`config.mk`:
```
export PLATFORM = asap7
export DESIGN_NAME = conv3x3_sequencer_flat
export DESIGN_NICKNAME = d
export VERILOG_FILES = /design/src/rtl/conv3x3_sequencer_if.sv /design/src/rtl/conv3x3_sequencer.sv /design/src/flat_wrapper.sv
export SDC_FILE = /design/constraint.sdc
export NUM_CORES = 1
export LEC_CHECK = 0
export ABC_AREA = 1
export BUFFER_PORTS_ARGS = -buffer_cell BUFx4_ASAP7_75t_R
export CORE_MARGIN = 0.75
export CORE_UTILIZATION = 53
export CORNER = WC
export DETAILED_ROUTE_END_ITERATION = 6
export PLACE_DENSITY = 0.87
export SYNTH_ARGS = -nofsm -noshare
export SYNTH_HDL_FRONTEND = slang
export SYNTH_SLANG_ARGS = --single-unit
```
`constraint.sdc`:
```
# times in ps, capacitances in fF
create_clock -name i_clk -period 1110 [get_ports i_clk]
set_input_delay 166.5 -clock i_clk [delete_from_list [all_inputs] [get_ports i_clk]]
set_output_delay 166.5 -clock i_clk [all_outputs]
set_load 0.5 [all_outputs]
```
`src/rtl/conv3x3_sequencer_if.sv`:
```
// Control, buffer-read and result bundle of the 3x3 convolution sequencer.
// The master side is the sequencer. The slave side is the buffers, the datapath and the consumer.
interface conv3x3_sequencer_if #(
  parameter int X_BW    = 8,
  parameter int W_BW    = 8,
  parameter int PSUM_BW = 16,
  parameter int Y_BW    = 16,
  parameter int ADDR_BW = 4
) ();
  logic               i_start;
  logic               i_clear;
  logic [PSUM_BW-1:0] i_bias;
  logic               o_busy;
  logic               o_rd_en;
  logic [ADDR_BW-1:0] o_addr;
  logic [X_BW-1:0]    i_x_rdata;
  logic [W_BW-1:0]    i_w_rdata;
  logic [X_BW-1:0]    o_x;
  logic [W_BW-1:0]    o_w;
  logic               o_tap_vld;
  logic               o_first;
  logic [PSUM_BW-1:0] o_psum;
  logic [Y_BW-1:0]    i_dp_y;
  logic [Y_BW-1:0]    o_y;
  logic               o_y_vld;
  logic               i_y_ready;
  logic               o_done;

  modport master (
    input  i_start, i_clear, i_bias, i_x_rdata, i_w_rdata, i_dp_y, i_y_ready,
    output o_busy, o_rd_en, o_addr, o_x, o_w, o_tap_vld, o_first, o_psum,
           o_y, o_y_vld, o_done
  );

  modport slave (
    output i_start, i_clear, i_bias, i_x_rdata, i_w_rdata, i_dp_y, i_y_ready,
    input  o_busy, o_rd_en, o_addr, o_x, o_w, o_tap_vld, o_first, o_psum,
           o_y, o_y_vld, o_done
  );
endinterface

```
`src/rtl/conv3x3_sequencer.sv`:
```
// Sequences one 3x3 pass: it reads 9 taps, streams them to the PE chain, waits out the pipeline and holds the result.
// The tap stream cannot be stalled. The result is held until the consumer is ready, and i_clear aborts the pass.
module conv3x3_sequencer #(
  parameter int X_BW     = 8,
  parameter int W_BW     = 8,
  parameter int PSUM_BW  = 16,
  parameter int Y_BW     = 16,
  parameter int TAPS     = 9,
  parameter int PIPE_LAT = 5,
  parameter int ADDR_BW  = 4
) (
  input  logic                i_clk,
  input  logic                i_rst_n,
  conv3x3_sequencer_if.master bus
);
  localparam int LAT_BW = $clog2(PIPE_LAT + 1);

  typedef enum logic [2:0] {IDLE, FETCH, ALIGN, DRAIN, HOLD} state_t;

  state_t             state_q;
  logic [ADDR_BW-1:0] tap_cnt_q, tap_cnt_d;
  logic [LAT_BW-1:0]  lat_cnt_q, lat_cnt_d;
  logic               rd_en_q;
  logic               rdv_q, rdv_first_q;
  logic               tap_vld_q, first_q;
  logic [X_BW-1:0]    x_q;
  logic [W_BW-1:0]    w_q;
  logic [PSUM_BW-1:0] psum_q;
  logic [Y_BW-1:0]    y_q;
  logic               y_vld_q;

  assign tap_cnt_d = tap_cnt_q + 1'b1;
  assign lat_cnt_d = lat_cnt_q - 1'b1;

  always_ff @(posedge i_clk or negedge i_rst_n) begin
    if (!i_rst_n) begin
      state_q   <= IDLE;
      tap_cnt_q <= '0;
      lat_cnt_q <= '0;
      rd_en_q   <= 1'b0;
      psum_q    <= '0;
      y_q       <= '0;
      y_vld_q   <= 1'b0;
    end else if (bus.i_clear) begin
      state_q   <= IDLE;
      tap_cnt_q <= '0;
      lat_cnt_q <= '0;
      rd_en_q   <= 1'b0;
      y_vld_q   <= 1'b0;
    end else begin
      case (state_q)
        IDLE: begin
          if (bus.i_start) begin
            psum_q    <= bus.i_bias;
            tap_cnt_q <= '0;
            rd_en_q   <= 1'b1;
            state_q   <= FETCH;
          end
        end
        FETCH: begin
          if (tap_cnt_q == ADDR_BW'(TAPS - 1)) begin
            rd_en_q   <= 1'b0;
            tap_cnt_q <= '0;
            state_q   <= ALIGN;
          end else begin
            tap_cnt_q <= tap_cnt_d;
          end
        end
        ALIGN: begin
          // The count also covers the cycle the last tap sits on o_x/o_w, so capture lands PIPE_LAT after it.
          lat_cnt_q <= LAT_BW'(PIPE_LAT);
          state_q   <= DRAIN;
        end
        DRAIN: begin
          if (lat_cnt_q == '0) begin
            y_q     <= bus.i_dp_y;
            y_vld_q <= 1'b1;
            state_q <= HOLD;
          end else begin
            lat_cnt_q <= lat_cnt_d;
          end
        end
        HOLD: begin
          if (bus.i_y_ready) begin
            y_vld_q <= 1'b0;
            state_q <= IDLE;
          end
        end
        default: state_q <= IDLE;
      endcase
    end
  end

  // Read data arrives one cycle after the strobe and is registered once more onto the tap bus.
  always_ff @(posedge i_clk or negedge i_rst_n) begin
    if (!i_rst_n) begin
      rdv_q       <= 1'b0;
      rdv_first_q <= 1'b0;
      tap_vld_q   <= 1'b0;
      first_q     <= 1'b0;
      x_q         <= '0;
      w_q         <= '0;
    end else if (bus.i_clear) begin
      rdv_q       <= 1'b0;
      rdv_first_q <= 1'b0;
      tap_vld_q   <= 1'b0;
      first_q     <= 1'b0;
    end else begin
      rdv_q       <= rd_en_q;
      rdv_first_q <= rd_en_q && (tap_cnt_q == '0);
      tap_vld_q   <= rdv_q;
      first_q     <= rdv_first_q;
      if (rdv_q) begin
        x_q <= bus.i_x_rdata;
        w_q <= bus.i_w_rdata;
      end
    end
  end

  assign bus.o_busy    = (state_q != IDLE);
  assign bus.o_rd_en   = rd_en_q;
  assign bus.o_addr    = tap_cnt_q;
  assign bus.o_x       = x_q;
  assign bus.o_w       = w_q;
  assign bus.o_tap_vld = tap_vld_q;
  assign bus.o_first   = first_q;
  assign bus.o_psum    = psum_q;
  assign bus.o_y       = y_q;
  assign bus.o_y_vld   = y_vld_q;
  assign bus.o_done    = y_vld_q & bus.i_y_ready & ~bus.i_clear;
endmodule

```
`src/flat_wrapper.sv`:
```
// flat-port wrapper written by rule: the top's interface ports become plain ports
module conv3x3_sequencer_flat 
#(
  parameter int X_BW     = 8,
  parameter int W_BW     = 8,
  parameter int PSUM_BW  = 16,
  parameter int Y_BW     = 16,
  parameter int TAPS     = 9,
  parameter int PIPE_LAT = 5,
  parameter int ADDR_BW  = 4
)
  (i_clk, i_rst_n, bus_i_start, bus_i_clear, bus_i_bias, bus_i_x_rdata, bus_i_w_rdata, bus_i_dp_y, bus_i_y_ready, bus_o_busy, bus_o_rd_en, bus_o_addr, bus_o_x, bus_o_w, bus_o_tap_vld, bus_o_first, bus_o_psum, bus_o_y, bus_o_y_vld, bus_o_done);
  conv3x3_sequencer_if #(.X_BW(X_BW), .W_BW(W_BW), .PSUM_BW(PSUM_BW), .Y_BW(Y_BW), .ADDR_BW(ADDR_BW)) bus_i ();
  input  logic i_clk;
  input  logic i_rst_n;
  input wire logic [$bits(bus_i.i_start)-1:0] bus_i_start;
  input wire logic [$bits(bus_i.i_clear)-1:0] bus_i_clear;
  input wire logic [$bits(bus_i.i_bias)-1:0] bus_i_bias;
  input wire logic [$bits(bus_i.i_x_rdata)-1:0] bus_i_x_rdata;
  input wire logic [$bits(bus_i.i_w_rdata)-1:0] bus_i_w_rdata;
  input wire logic [$bits(bus_i.i_dp_y)-1:0] bus_i_dp_y;
  input wire logic [$bits(bus_i.i_y_ready)-1:0] bus_i_y_ready;
  output wire logic [$bits(bus_i.o_busy)-1:0] bus_o_busy;
  output wire logic [$bits(bus_i.o_rd_en)-1:0] bus_o_rd_en;
  output wire logic [$bits(bus_i.o_addr)-1:0] bus_o_addr;
  output wire logic [$bits(bus_i.o_x)-1:0] bus_o_x;
  output wire logic [$bits(bus_i.o_w)-1:0] bus_o_w;
  output wire logic [$bits(bus_i.o_tap_vld)-1:0] bus_o_tap_vld;
  output wire logic [$bits(bus_i.o_first)-1:0] bus_o_first;
  output wire logic [$bits(bus_i.o_psum)-1:0] bus_o_psum;
  output wire logic [$bits(bus_i.o_y)-1:0] bus_o_y;
  output wire logic [$bits(bus_i.o_y_vld)-1:0] bus_o_y_vld;
  output wire logic [$bits(bus_i.o_done)-1:0] bus_o_done;
  assign bus_i.i_start = bus_i_start;
  assign bus_i.i_clear = bus_i_clear;
  assign bus_i.i_bias = bus_i_bias;
  assign bus_i.i_x_rdata = bus_i_x_rdata;
  assign bus_i.i_w_rdata = bus_i_w_rdata;
  assign bus_i.i_dp_y = bus_i_dp_y;
  assign bus_i.i_y_ready = bus_i_y_ready;
  assign bus_o_busy = bus_i.o_busy;
  assign bus_o_rd_en = bus_i.o_rd_en;
  assign bus_o_addr = bus_i.o_addr;
  assign bus_o_x = bus_i.o_x;
  assign bus_o_w = bus_i.o_w;
  assign bus_o_tap_vld = bus_i.o_tap_vld;
  assign bus_o_first = bus_i.o_first;
  assign bus_o_psum = bus_i.o_psum;
  assign bus_o_y = bus_i.o_y;
  assign bus_o_y_vld = bus_i.o_y_vld;
  assign bus_o_done = bus_i.o_done;
  conv3x3_sequencer #(.X_BW(X_BW), .W_BW(W_BW), .PSUM_BW(PSUM_BW), .Y_BW(Y_BW), .TAPS(TAPS), .PIPE_LAT(PIPE_LAT), .ADDR_BW(ADDR_BW)) u_core (.i_clk(i_clk), .i_rst_n(i_rst_n), .bus(bus_i));
endmodule
```
---- Word-level counts from Yosys, hierarchy flattened ----
Cells that the tools add are included.
word-level totals
  register bits ........................... 64
  input port bits ......................... 53
  logic and storage cells ................. 69
operators by class
  $add $sub $neg .......................... 2
  eq/ne operators ......................... 10
  muxes and demuxes ....................... 25
  bitwise logic cells ..................... 3
  reductions and logical operators ........ 16
operators by type and width
  operator                                                                  number
  3-bit 2-to-1 mux                                                          7
  3-bit case mux with 5 select lines                                        1
  4-bit 2-to-1 mux                                                          3
  3-bit AND reduction                                                       4
  3-bit nonzero test                                                        4
  1-bit 2-to-1 mux                                                          10
  3-bit inequality test (second input constant)                             3
  4-bit case mux with 2 select lines                                        1
  3-bit by 2-bit equality test with 1-bit output (second input constant)    2
  3-bit logical NOT                                                         2
  3-bit by 2-bit inequality test with 1-bit output (second input constant)  2
  3-bit case mux with 2 select lines                                        1
  2-bit AND reduction                                                       3
  4-bit by 1-bit adder with 4-bit output (second input constant)            1
  4-bit equality test (second input constant)                               1
  4-bit logical NOT                                                         1
  1-bit case mux with 2 select lines                                        2
  4-bit AND reduction                                                       1
  3-bit by 1-bit equality test with 1-bit output (second input constant)    1
  3-bit equality test (second input constant)                               1
  3-bit by 1-bit subtractor with 3-bit output (second input constant)       1
  1-bit bitwise AND                                                         2
  1-bit logical AND                                                         1
  1-bit inverter                                                            1

---- Longest topological paths before layout ----
Gate-level depths: netlist (run 1).
  depth in word-level cells ............... 4
  mapped depth ............................ 7

---- Least setup slack after synthesis (run 1) ----
OpenSTA, ideal clock, no wires.
  path kind ............................... input-to-output
  start ................................... in bus_i_clear
  end ..................................... out bus_o_done
  arrival time ............................ 233.6 ps
  required time ........................... 943.5 ps
  path slack .............................. 709.9 ps
  stages on the path ...................... 2
  cell sequence ........................... INVx2 -> AND3x1
between the ends
  cells in the longest elaborated chain, start to end .. 2
ends and longest elaborated chain
  what                             line                      text
  start, declared                  flat_wrapper.sv:17        input wire logic [$bits(bus_i.i_clear)-1:0] bus_i_clear;
  1-bit inverter (no source line)  -
  1-bit bitwise AND                conv3x3_sequencer.sv:130  assign bus.o_done = y_vld_q & bus.i_y_ready & ~bus.i_clear;
  end, declared                    flat_wrapper.sv:33        output wire logic [$bits(bus_i.o_done)-1:0] bus_o_done;
No other way between the ends.

---- Worst setup path after layout (run 1) ----
  start ................................... reg u_core.state_q[0]
  end ..................................... out bus_o_busy
between the ends
  cells in the longest elaborated chain, start to end .. 1
ends and longest elaborated chain
  what                    line                      text
  start, declared         conv3x3_sequencer.sv:20   state_t state_q;
  start signal, assigned  conv3x3_sequencer.sv:37   state_q <= IDLE;
  start signal, assigned  conv3x3_sequencer.sv:45   state_q <= IDLE;
  start signal, assigned  conv3x3_sequencer.sv:57   state_q <= FETCH;
  3-bit nonzero test      conv3x3_sequencer.sv:120  assign bus.o_busy = (state_q != IDLE);
  end, declared           flat_wrapper.sv:23        output wire logic [$bits(bus_i.o_busy)-1:0] bus_o_busy;
No other way between the ends.

==> reports/qor.csv, run 1 <==
metric;value;unit
startpoint_type;flip-flop;
drt-pass1-iter-count;2;
switching_share;31.56;%
synth-seq-cells;64;
m2Wirelength;294;um
crit_slowest_cell;DFFASRHQNx1;
p_int;0.0001740;W
postCtsSetupBuffers;0;
fmax;1.918;GHz
drc;0;
drv_cap;0;
cp-end-kind;output pin;
syn_area_per_cell;0.1433;um^2
fin_setup_tns;0;ps
ys_seq_area_share;53.59;%
fin_crit_sh;46.96;%
start_util;53.41;%
vias;3151;
core_region_area;84.77;um^2
dpl_worst_slack;586.0;ps
p_total;0.0002551;W
power_switching;0.00008050;W
rr_startpoint;u_core.state_q[0];
vias_per_cell;5.597;
synthesis.area;45.27;um^2
p_comb_share;45.6;%
die_w;10.74;um
hp-start;u_core.rdv_first_q;
fin_ws;588.7;ps
path_cells;AND2x2 > NAND2x1 > BUFx4;
holdPathStages;1;
worst_pin_slew;221.2;ps
reg2reg_slack;655;ps
syn2layout_area_growth;36.52;%
grt_pass1_wl;1354;um
slew_headroom;30.88;%
drive_above_1_share;34.55;%
critical_path.max_fanout;6;
r2r_end;u_core.bus.o_psum[2];
final_cell_mix;BUFx4, INVx1, DFFASRHQNx1, TIEHIx1, NOR2x1;
cts_buffers;9;
vdd_drop_max;0.001273;V
pin_count;111;
die_h;10.74;um
hold_viol_final;0;
outcome;completed;
slew_violations;0;
grt_use_total;9.201;%
cts_tree;built;
cts_resized;0;
post_drt_wl_per_cell;1.460;um
clkPwrFrac;14.0;%
rows;34;
cts.clk_slew.worst_paths;47;ps
power.leakage;603.5;nW
gp_congestion;0.5425;
crit_arrival;355;ps
wl;822;um
fin_crit;521.3;ps
synthCells;316;
cts_root_buf;BUFx2;
setup_violations;0;
grt_max_degree;65;
wl_m4;90;um
p_seq_share;40.4;%
skew;8.852;ps
portBuffers;110;
holdBufCountCts;0;
final_core_util;72.91;%
rsz0062_at_grt;no;
fill_cells;497;
dr_wl_m3;393;um
synth_cell_types;29;
reg2regPathDepth;5;
antennaDiodeCount;0;
clock_path_buffers;2;
die_area;115.4;um^2
clock_sinks;64;
power_per_cell_area;4127;nW/um^2
drt_iter0_drc;117;
layout_commonest_cell;BUFx4;
hold_class;flip-flop to flip-flop;
yosysWarnings;1;
grt-ovfl-total;0;
grt_pass1_vias;3121;
htreeDepth;3;
postRouteAntennaNets;0;
insertion_delay;91;ps
worstSetupPathType;flip-flop to output pin;
detailed_place_hpwl;623;um
nets;544;
worstPathRequired;944;ps
slowest_delay;141;ps
hold_end;u_core.bus.o_first;
-- state kept, by name (all words and copies together) (netlist names), 3 cells and up --
register           cells
u_core.bus.o_psum     16
u_core.bus.o_y        16
u_core.bus.o_w         8
u_core.bus.o_x         8
u_core.bus.o_addr      4
u_core.lat_cnt_q       3
u_core.state_q         3
-- worst max-delay path, delay by kind of cell (launching register included) --
kind          cells  cell delay [ps]
simple gates      2               82
buf+inv           1               40
flops             1              141
-- layer usage --
layer | up-vias | global-route usage, % | share of wire (%)
M7 | - | 0 | 0
M6 | 0 | 0 | 0
M5 | 0 | 4.106 | 5.4
M4 | 63 | 2.907 | 11
M3 | 220 | 18.15 | 48
M2 | 1626 | 20.33 | 36
M1 | 1242 | - | -
-- synth_stat cells (all sizes together) --
| master | instances | area [um^2] |
|---|---|---|
| NAND2 | 31 | 2.712 |
| OAI21 | 13 | 1.516 |
| NOR2 | 51 | 4.578 |
| INV | 69 | 3.120 |
| OR3 | 2 | 0.1750 |
| AND2 | 4 | 0.3499 |
| BUF | 11 | 1.152 |
| DFFASRHQN | 64 | 24.26 |
| AND3 | 5 | 0.4520 |
| OA21 | 18 | 1.837 |
| OR4 | 2 | 0.2041 |
| OA22 | 1 | 0.1458 |
| AO21 | 34 | 3.120 |
| NOR3 | 1 | 0.1604 |
| AO22 | 1 | 0.1312 |
| TIEHI | 1 | 0.04374 |
| NAND3 | 3 | 0.6124 |
| XOR2 | 2 | 0.3208 |
| AOI21 | 2 | 0.2333 |
| OAI22 | 1 | 0.1458 |
-- layout make-up --
class	count	area [um^2]	share of cell area, %
Tap cell	68	1.983	3.208
Timing Repair Buffer	112	11.37	18.40
Clock buffer	14	1.487	2.406
Tie cell	64	2.799	4.529
Sequential cell	64	24.26	39.25
Clock inverter	1	0.08748	0.1415
Inverter	69	3.120	5.048
Multi-Input combinational cell	171	16.69	27.01
-- worst max-delay path by stage --
| stage | startpoint | end | slack [ps] |
|---|---|---|---|
| floorplan | bus_i_clear | bus_o_done | 710 |
| global placement | bus_i_clear | u_core.bus.o_psum[6] | 595 |
| detailed placement | bus_i_clear | u_core.bus.o_psum[2] | 586 |
| global route | u_core.state_q[0] | bus_o_busy | 575 |
| finish | u_core.state_q[0] | bus_o_busy | 589 |
| CTS | u_core.state_q[0] | bus_o_busy | 585 |
-- per-stage QoR --
step / instance area [um^2] / hold WS [ps] / cells
after floorplan: 48.03 / 71.55 / 379
after global placement: 60.23 / 73.17 / 548
after detailed placement: 60.23 / 76.48 / 548
after CTS: 61.80 / 70.72 / 563
after global routing: 61.80 / 77.26 / 563
final: 61.80 / 69.41 / 563
-- logic make-up after synthesis --
family	count (synthesis)	synth area share [%]
AO/OA/AOI/OAI	70	15.75
other	1	0.09662
AND/OR/NAND/NOR	99	20.42
flip-flops	64	53.59
XOR/XNOR	2	0.7085
buffers and inverters	80	9.436
-- power groups by stage --
stage               clock (W)  combinational (W)  sequential, W
floorplan                   0          0.0000717       0.000102
global placement            0           0.000115       0.000104
detailed placement          0           0.000117       0.000105
CTS                 0.0000363           0.000117       0.000103
global route        0.0000379           0.000123       0.000105
finish              0.0000358           0.000116       0.000103
Note: power is estimated with default switching activity, not from simulation.
==> run 2: changes to the inputs <==
--- a/config.mk
+++ b/config.mk
@@ -8,10 +8,10 @@
 export ABC_AREA = 1
 export BUFFER_PORTS_ARGS = -buffer_cell BUFx4_ASAP7_75t_R
 export CORE_MARGIN = 0.75
-export CORE_UTILIZATION = 53
+export CORE_UTILIZATION = 47
 export CORNER = WC
 export DETAILED_ROUTE_END_ITERATION = 6
-export PLACE_DENSITY = 0.87
+export PLACE_DENSITY = 0.82
 export SYNTH_ARGS = -nofsm -noshare
 export SYNTH_HDL_FRONTEND = slang
 export SYNTH_SLANG_ARGS = --single-unit
==> constraint.sdc (replaced) <==
# times in ps, capacitances in fF
create_clock -name i_clk -period 420 [get_ports i_clk]
set_input_delay 63 -clock i_clk [delete_from_list [all_inputs] [get_ports i_clk]]
set_output_delay 63 -clock i_clk [all_outputs]
set_load 0.5 [all_outputs]
==> reports/qor.csv, run 2 (same netlist as run 1, synthesis figures left out) <==
metric;value;unit;change
htreeDepth;3;;unchanged
setup_violations;0;;unchanged
rr_startpoint;u_core.state_q[2];;
cts.clk_slew.worst_paths;52;ps;+5 ps
clkPwrFrac;14.4;%;+0.4 points
worst_pin_slew;247.6;ps;+26.36 ps
p_seq_share;39.3;%;-1.1 points
wl_m4;90;um;unchanged
stdcell_count;615;;+9.2%
antennaDiodeCount;0;;unchanged
fill_cells;502;;+1.0%
insertion_delay;94;ps;+3 ps
rows;36;;+5.9%
slew_headroom;22.64;%;-8.2 points
grt_max_degree;65;;unchanged
p_comb_share;46.3;%;+0.7 points
cts_buffers;9;;unchanged
cts_root_buf;BUFx2;;
drv_cap;0;;unchanged
hold_class;input pin to async pin;;
drc;0;;unchanged
violations;negative hold slack;;
detailed_place_hpwl;635.3;um;+2.0%
dr_wl_m3;429;um;+9.2%
p_int;0.0004670;W;+170%
m3_usage;16.45;%;-1.7 points
m2Wirelength;296;um;+0.68%
nets;591;;+8.6%
use_m4;3.086;%;+0.18 points
power.leakage;657.6;nW;+9.0%
die_area;128.0;um^2;+11%
worstSetupPathType;flip-flop to output pin;;
drt_iter0_drc;93;;-21%
core_region_area;95.00;um^2;+12%
cp-end-kind;output pin;;
post_drt_wl_per_cell;1.413;um;-3.2%
die_w;11.31;um;+5.3%
postRouteAntennaNets;0;;unchanged
slew_violations;0;;unchanged
hold_viol_final;6;;+6
drive_above_1_share;40.33;%;+5.8 points
dp.cells;554;;+1.1%
multi_input_area;16.69;um^2;unchanged
worstPathRequired;357;ps;-587 ps
final_cell_mix;BUFx4, INVx1, DFFASRHQNx1, TIEHIx1, BUFx2;;
skew;9.408;ps;+0.5559 ps
die_h;11.31;um;+5.3%
start_util;47.65;%;-5.8 points
gr-max-usage-layer;M2;;
fmax;2.489;GHz;
clock_sinks;64;;unchanged
pin_count;111;;unchanged
startpoint_type;flip-flop;;
gp_congestion;0.5395;;-0.55%
switching_share;31.95;%;+0.39 points
clock_path_buffers;2;;unchanged
cts_tree;built;;
portBuffers;110;;unchanged
drt-pass1-iter-count;4;;+2
grt-ovfl-total;0;;unchanged
grt_pass1_wl;1373;um;+1.4%
power_per_cell_area;10480;nW/um^2;+150%
final-seq-area;24.26;um^2;unchanged
rsz0062_at_grt;no;;
holdWs;-3.283;ps;-72.69 ps
gr-usage-m2;17.76;%;-2.6 points
grt_pass1_vias;3181;;+1.9%
critical_path.max_fanout;4;;-2
final_core_util;69.03;%;-3.9 points
fin_setup_tns;0;ps;unchanged
outcome;finished with violations;;
fin_crit_sh;95.68;%;
syn2layout_area_growth;44.86;%;
power_switching;0.0002196;W;+170%
worstSetupStartpoint;u_core.state_q[1];;
wl;869;um;+5.7%
fin_crit;401.8;ps;
vias;3362;;+6.7%
vdd_drop_max;0.003420;V;+170%
grt_use_total;8.347;%;-0.85 points
vias_per_cell;5.467;;-2.3%
crit_arrival;339;ps;-16 ps
layout_commonest_cell;BUFx4;;
run 2: cell count changes in the layout (fill, tap and decap cells not counted), sizes merged:
cell  previous run  this run
INV             70        72
BUF            126       172
run 2: layout make-up:
class	count	area share (%)
inverters	69	4.758
well taps	72	3.201
multi-input cells	171	25.46
tie cells	64	4.269
flip-flops and latches	64	36.99
clock inverters	3	0.3779
clock buffers	13	2.157
repair buffers	159	22.79
run 2: final timing paths:
check,endpoint,slack [ps],depth (start not counted)
setup / recovery,bus_o_busy,18,3
max in group asynchronous,u_core.bus.o_x[2],339,1
hold / removal,u_core.bus.o_psum[6],-3,1
hold reg to reg,u_core.bus.o_first,71,1
setup reg to reg,u_core.lat_cnt_q[2],18,7
min in group i_clk,u_core.bus.o_y[6],9,2
run 2: stage by stage:
stage	total power [W]	hold slack, ps	setup WS [ps]	instance area (um^2)
after floorplan	0.0004590	34.75	43.54	48.03
after global placement	0.0005808	72.92	36.93	60.62
after detailed placement	0.0005859	73.64	26.14	60.62
after CTS	0.0006852	0.3334	4.266	63.09
after global routing	0.0007155	0.7817	0.1909	65.58
final	0.0006872	-3.283	18.15	65.58
run 2: worst max-delay path, stage by stage, from the launching register on:
cell	delay [ps]
DFFASRHQNx1	128
AND2x2	57
NAND2x1	19
BUFx4	40
run 2: per-layer routing:
metal  up-vias  share of wire, %
M7           -                 0
M6           0                 0
M5           0               6.0
M4          69                10
M3         206                49
M2        1750                34
M1        1337                 -
run 2: power by group through the flow:
stage / registers [W] / logic, W / clock network (W)
2_1_floorplan: 0.000270 / 0.000189 / 0
3_3_place_gp: 0.000274 / 0.000307 / 0
3_5_place_dp: 0.000275 / 0.000311 / 0
4_1_cts: 0.000270 / 0.000315 / 0.000100
5_1_grt: 0.000275 / 0.000336 / 0.000104
6_report: 0.000270 / 0.000318 / 0.0000986
run 2: timing repair:
item | in CTS | in global routing
hold buffers | 10 | 33
gates resized for setup | 0 | 1
setup buffers | 1 | 1
setup endpoints to repair | 1 | 1
endpoints found under the hold margin | 10 | 33
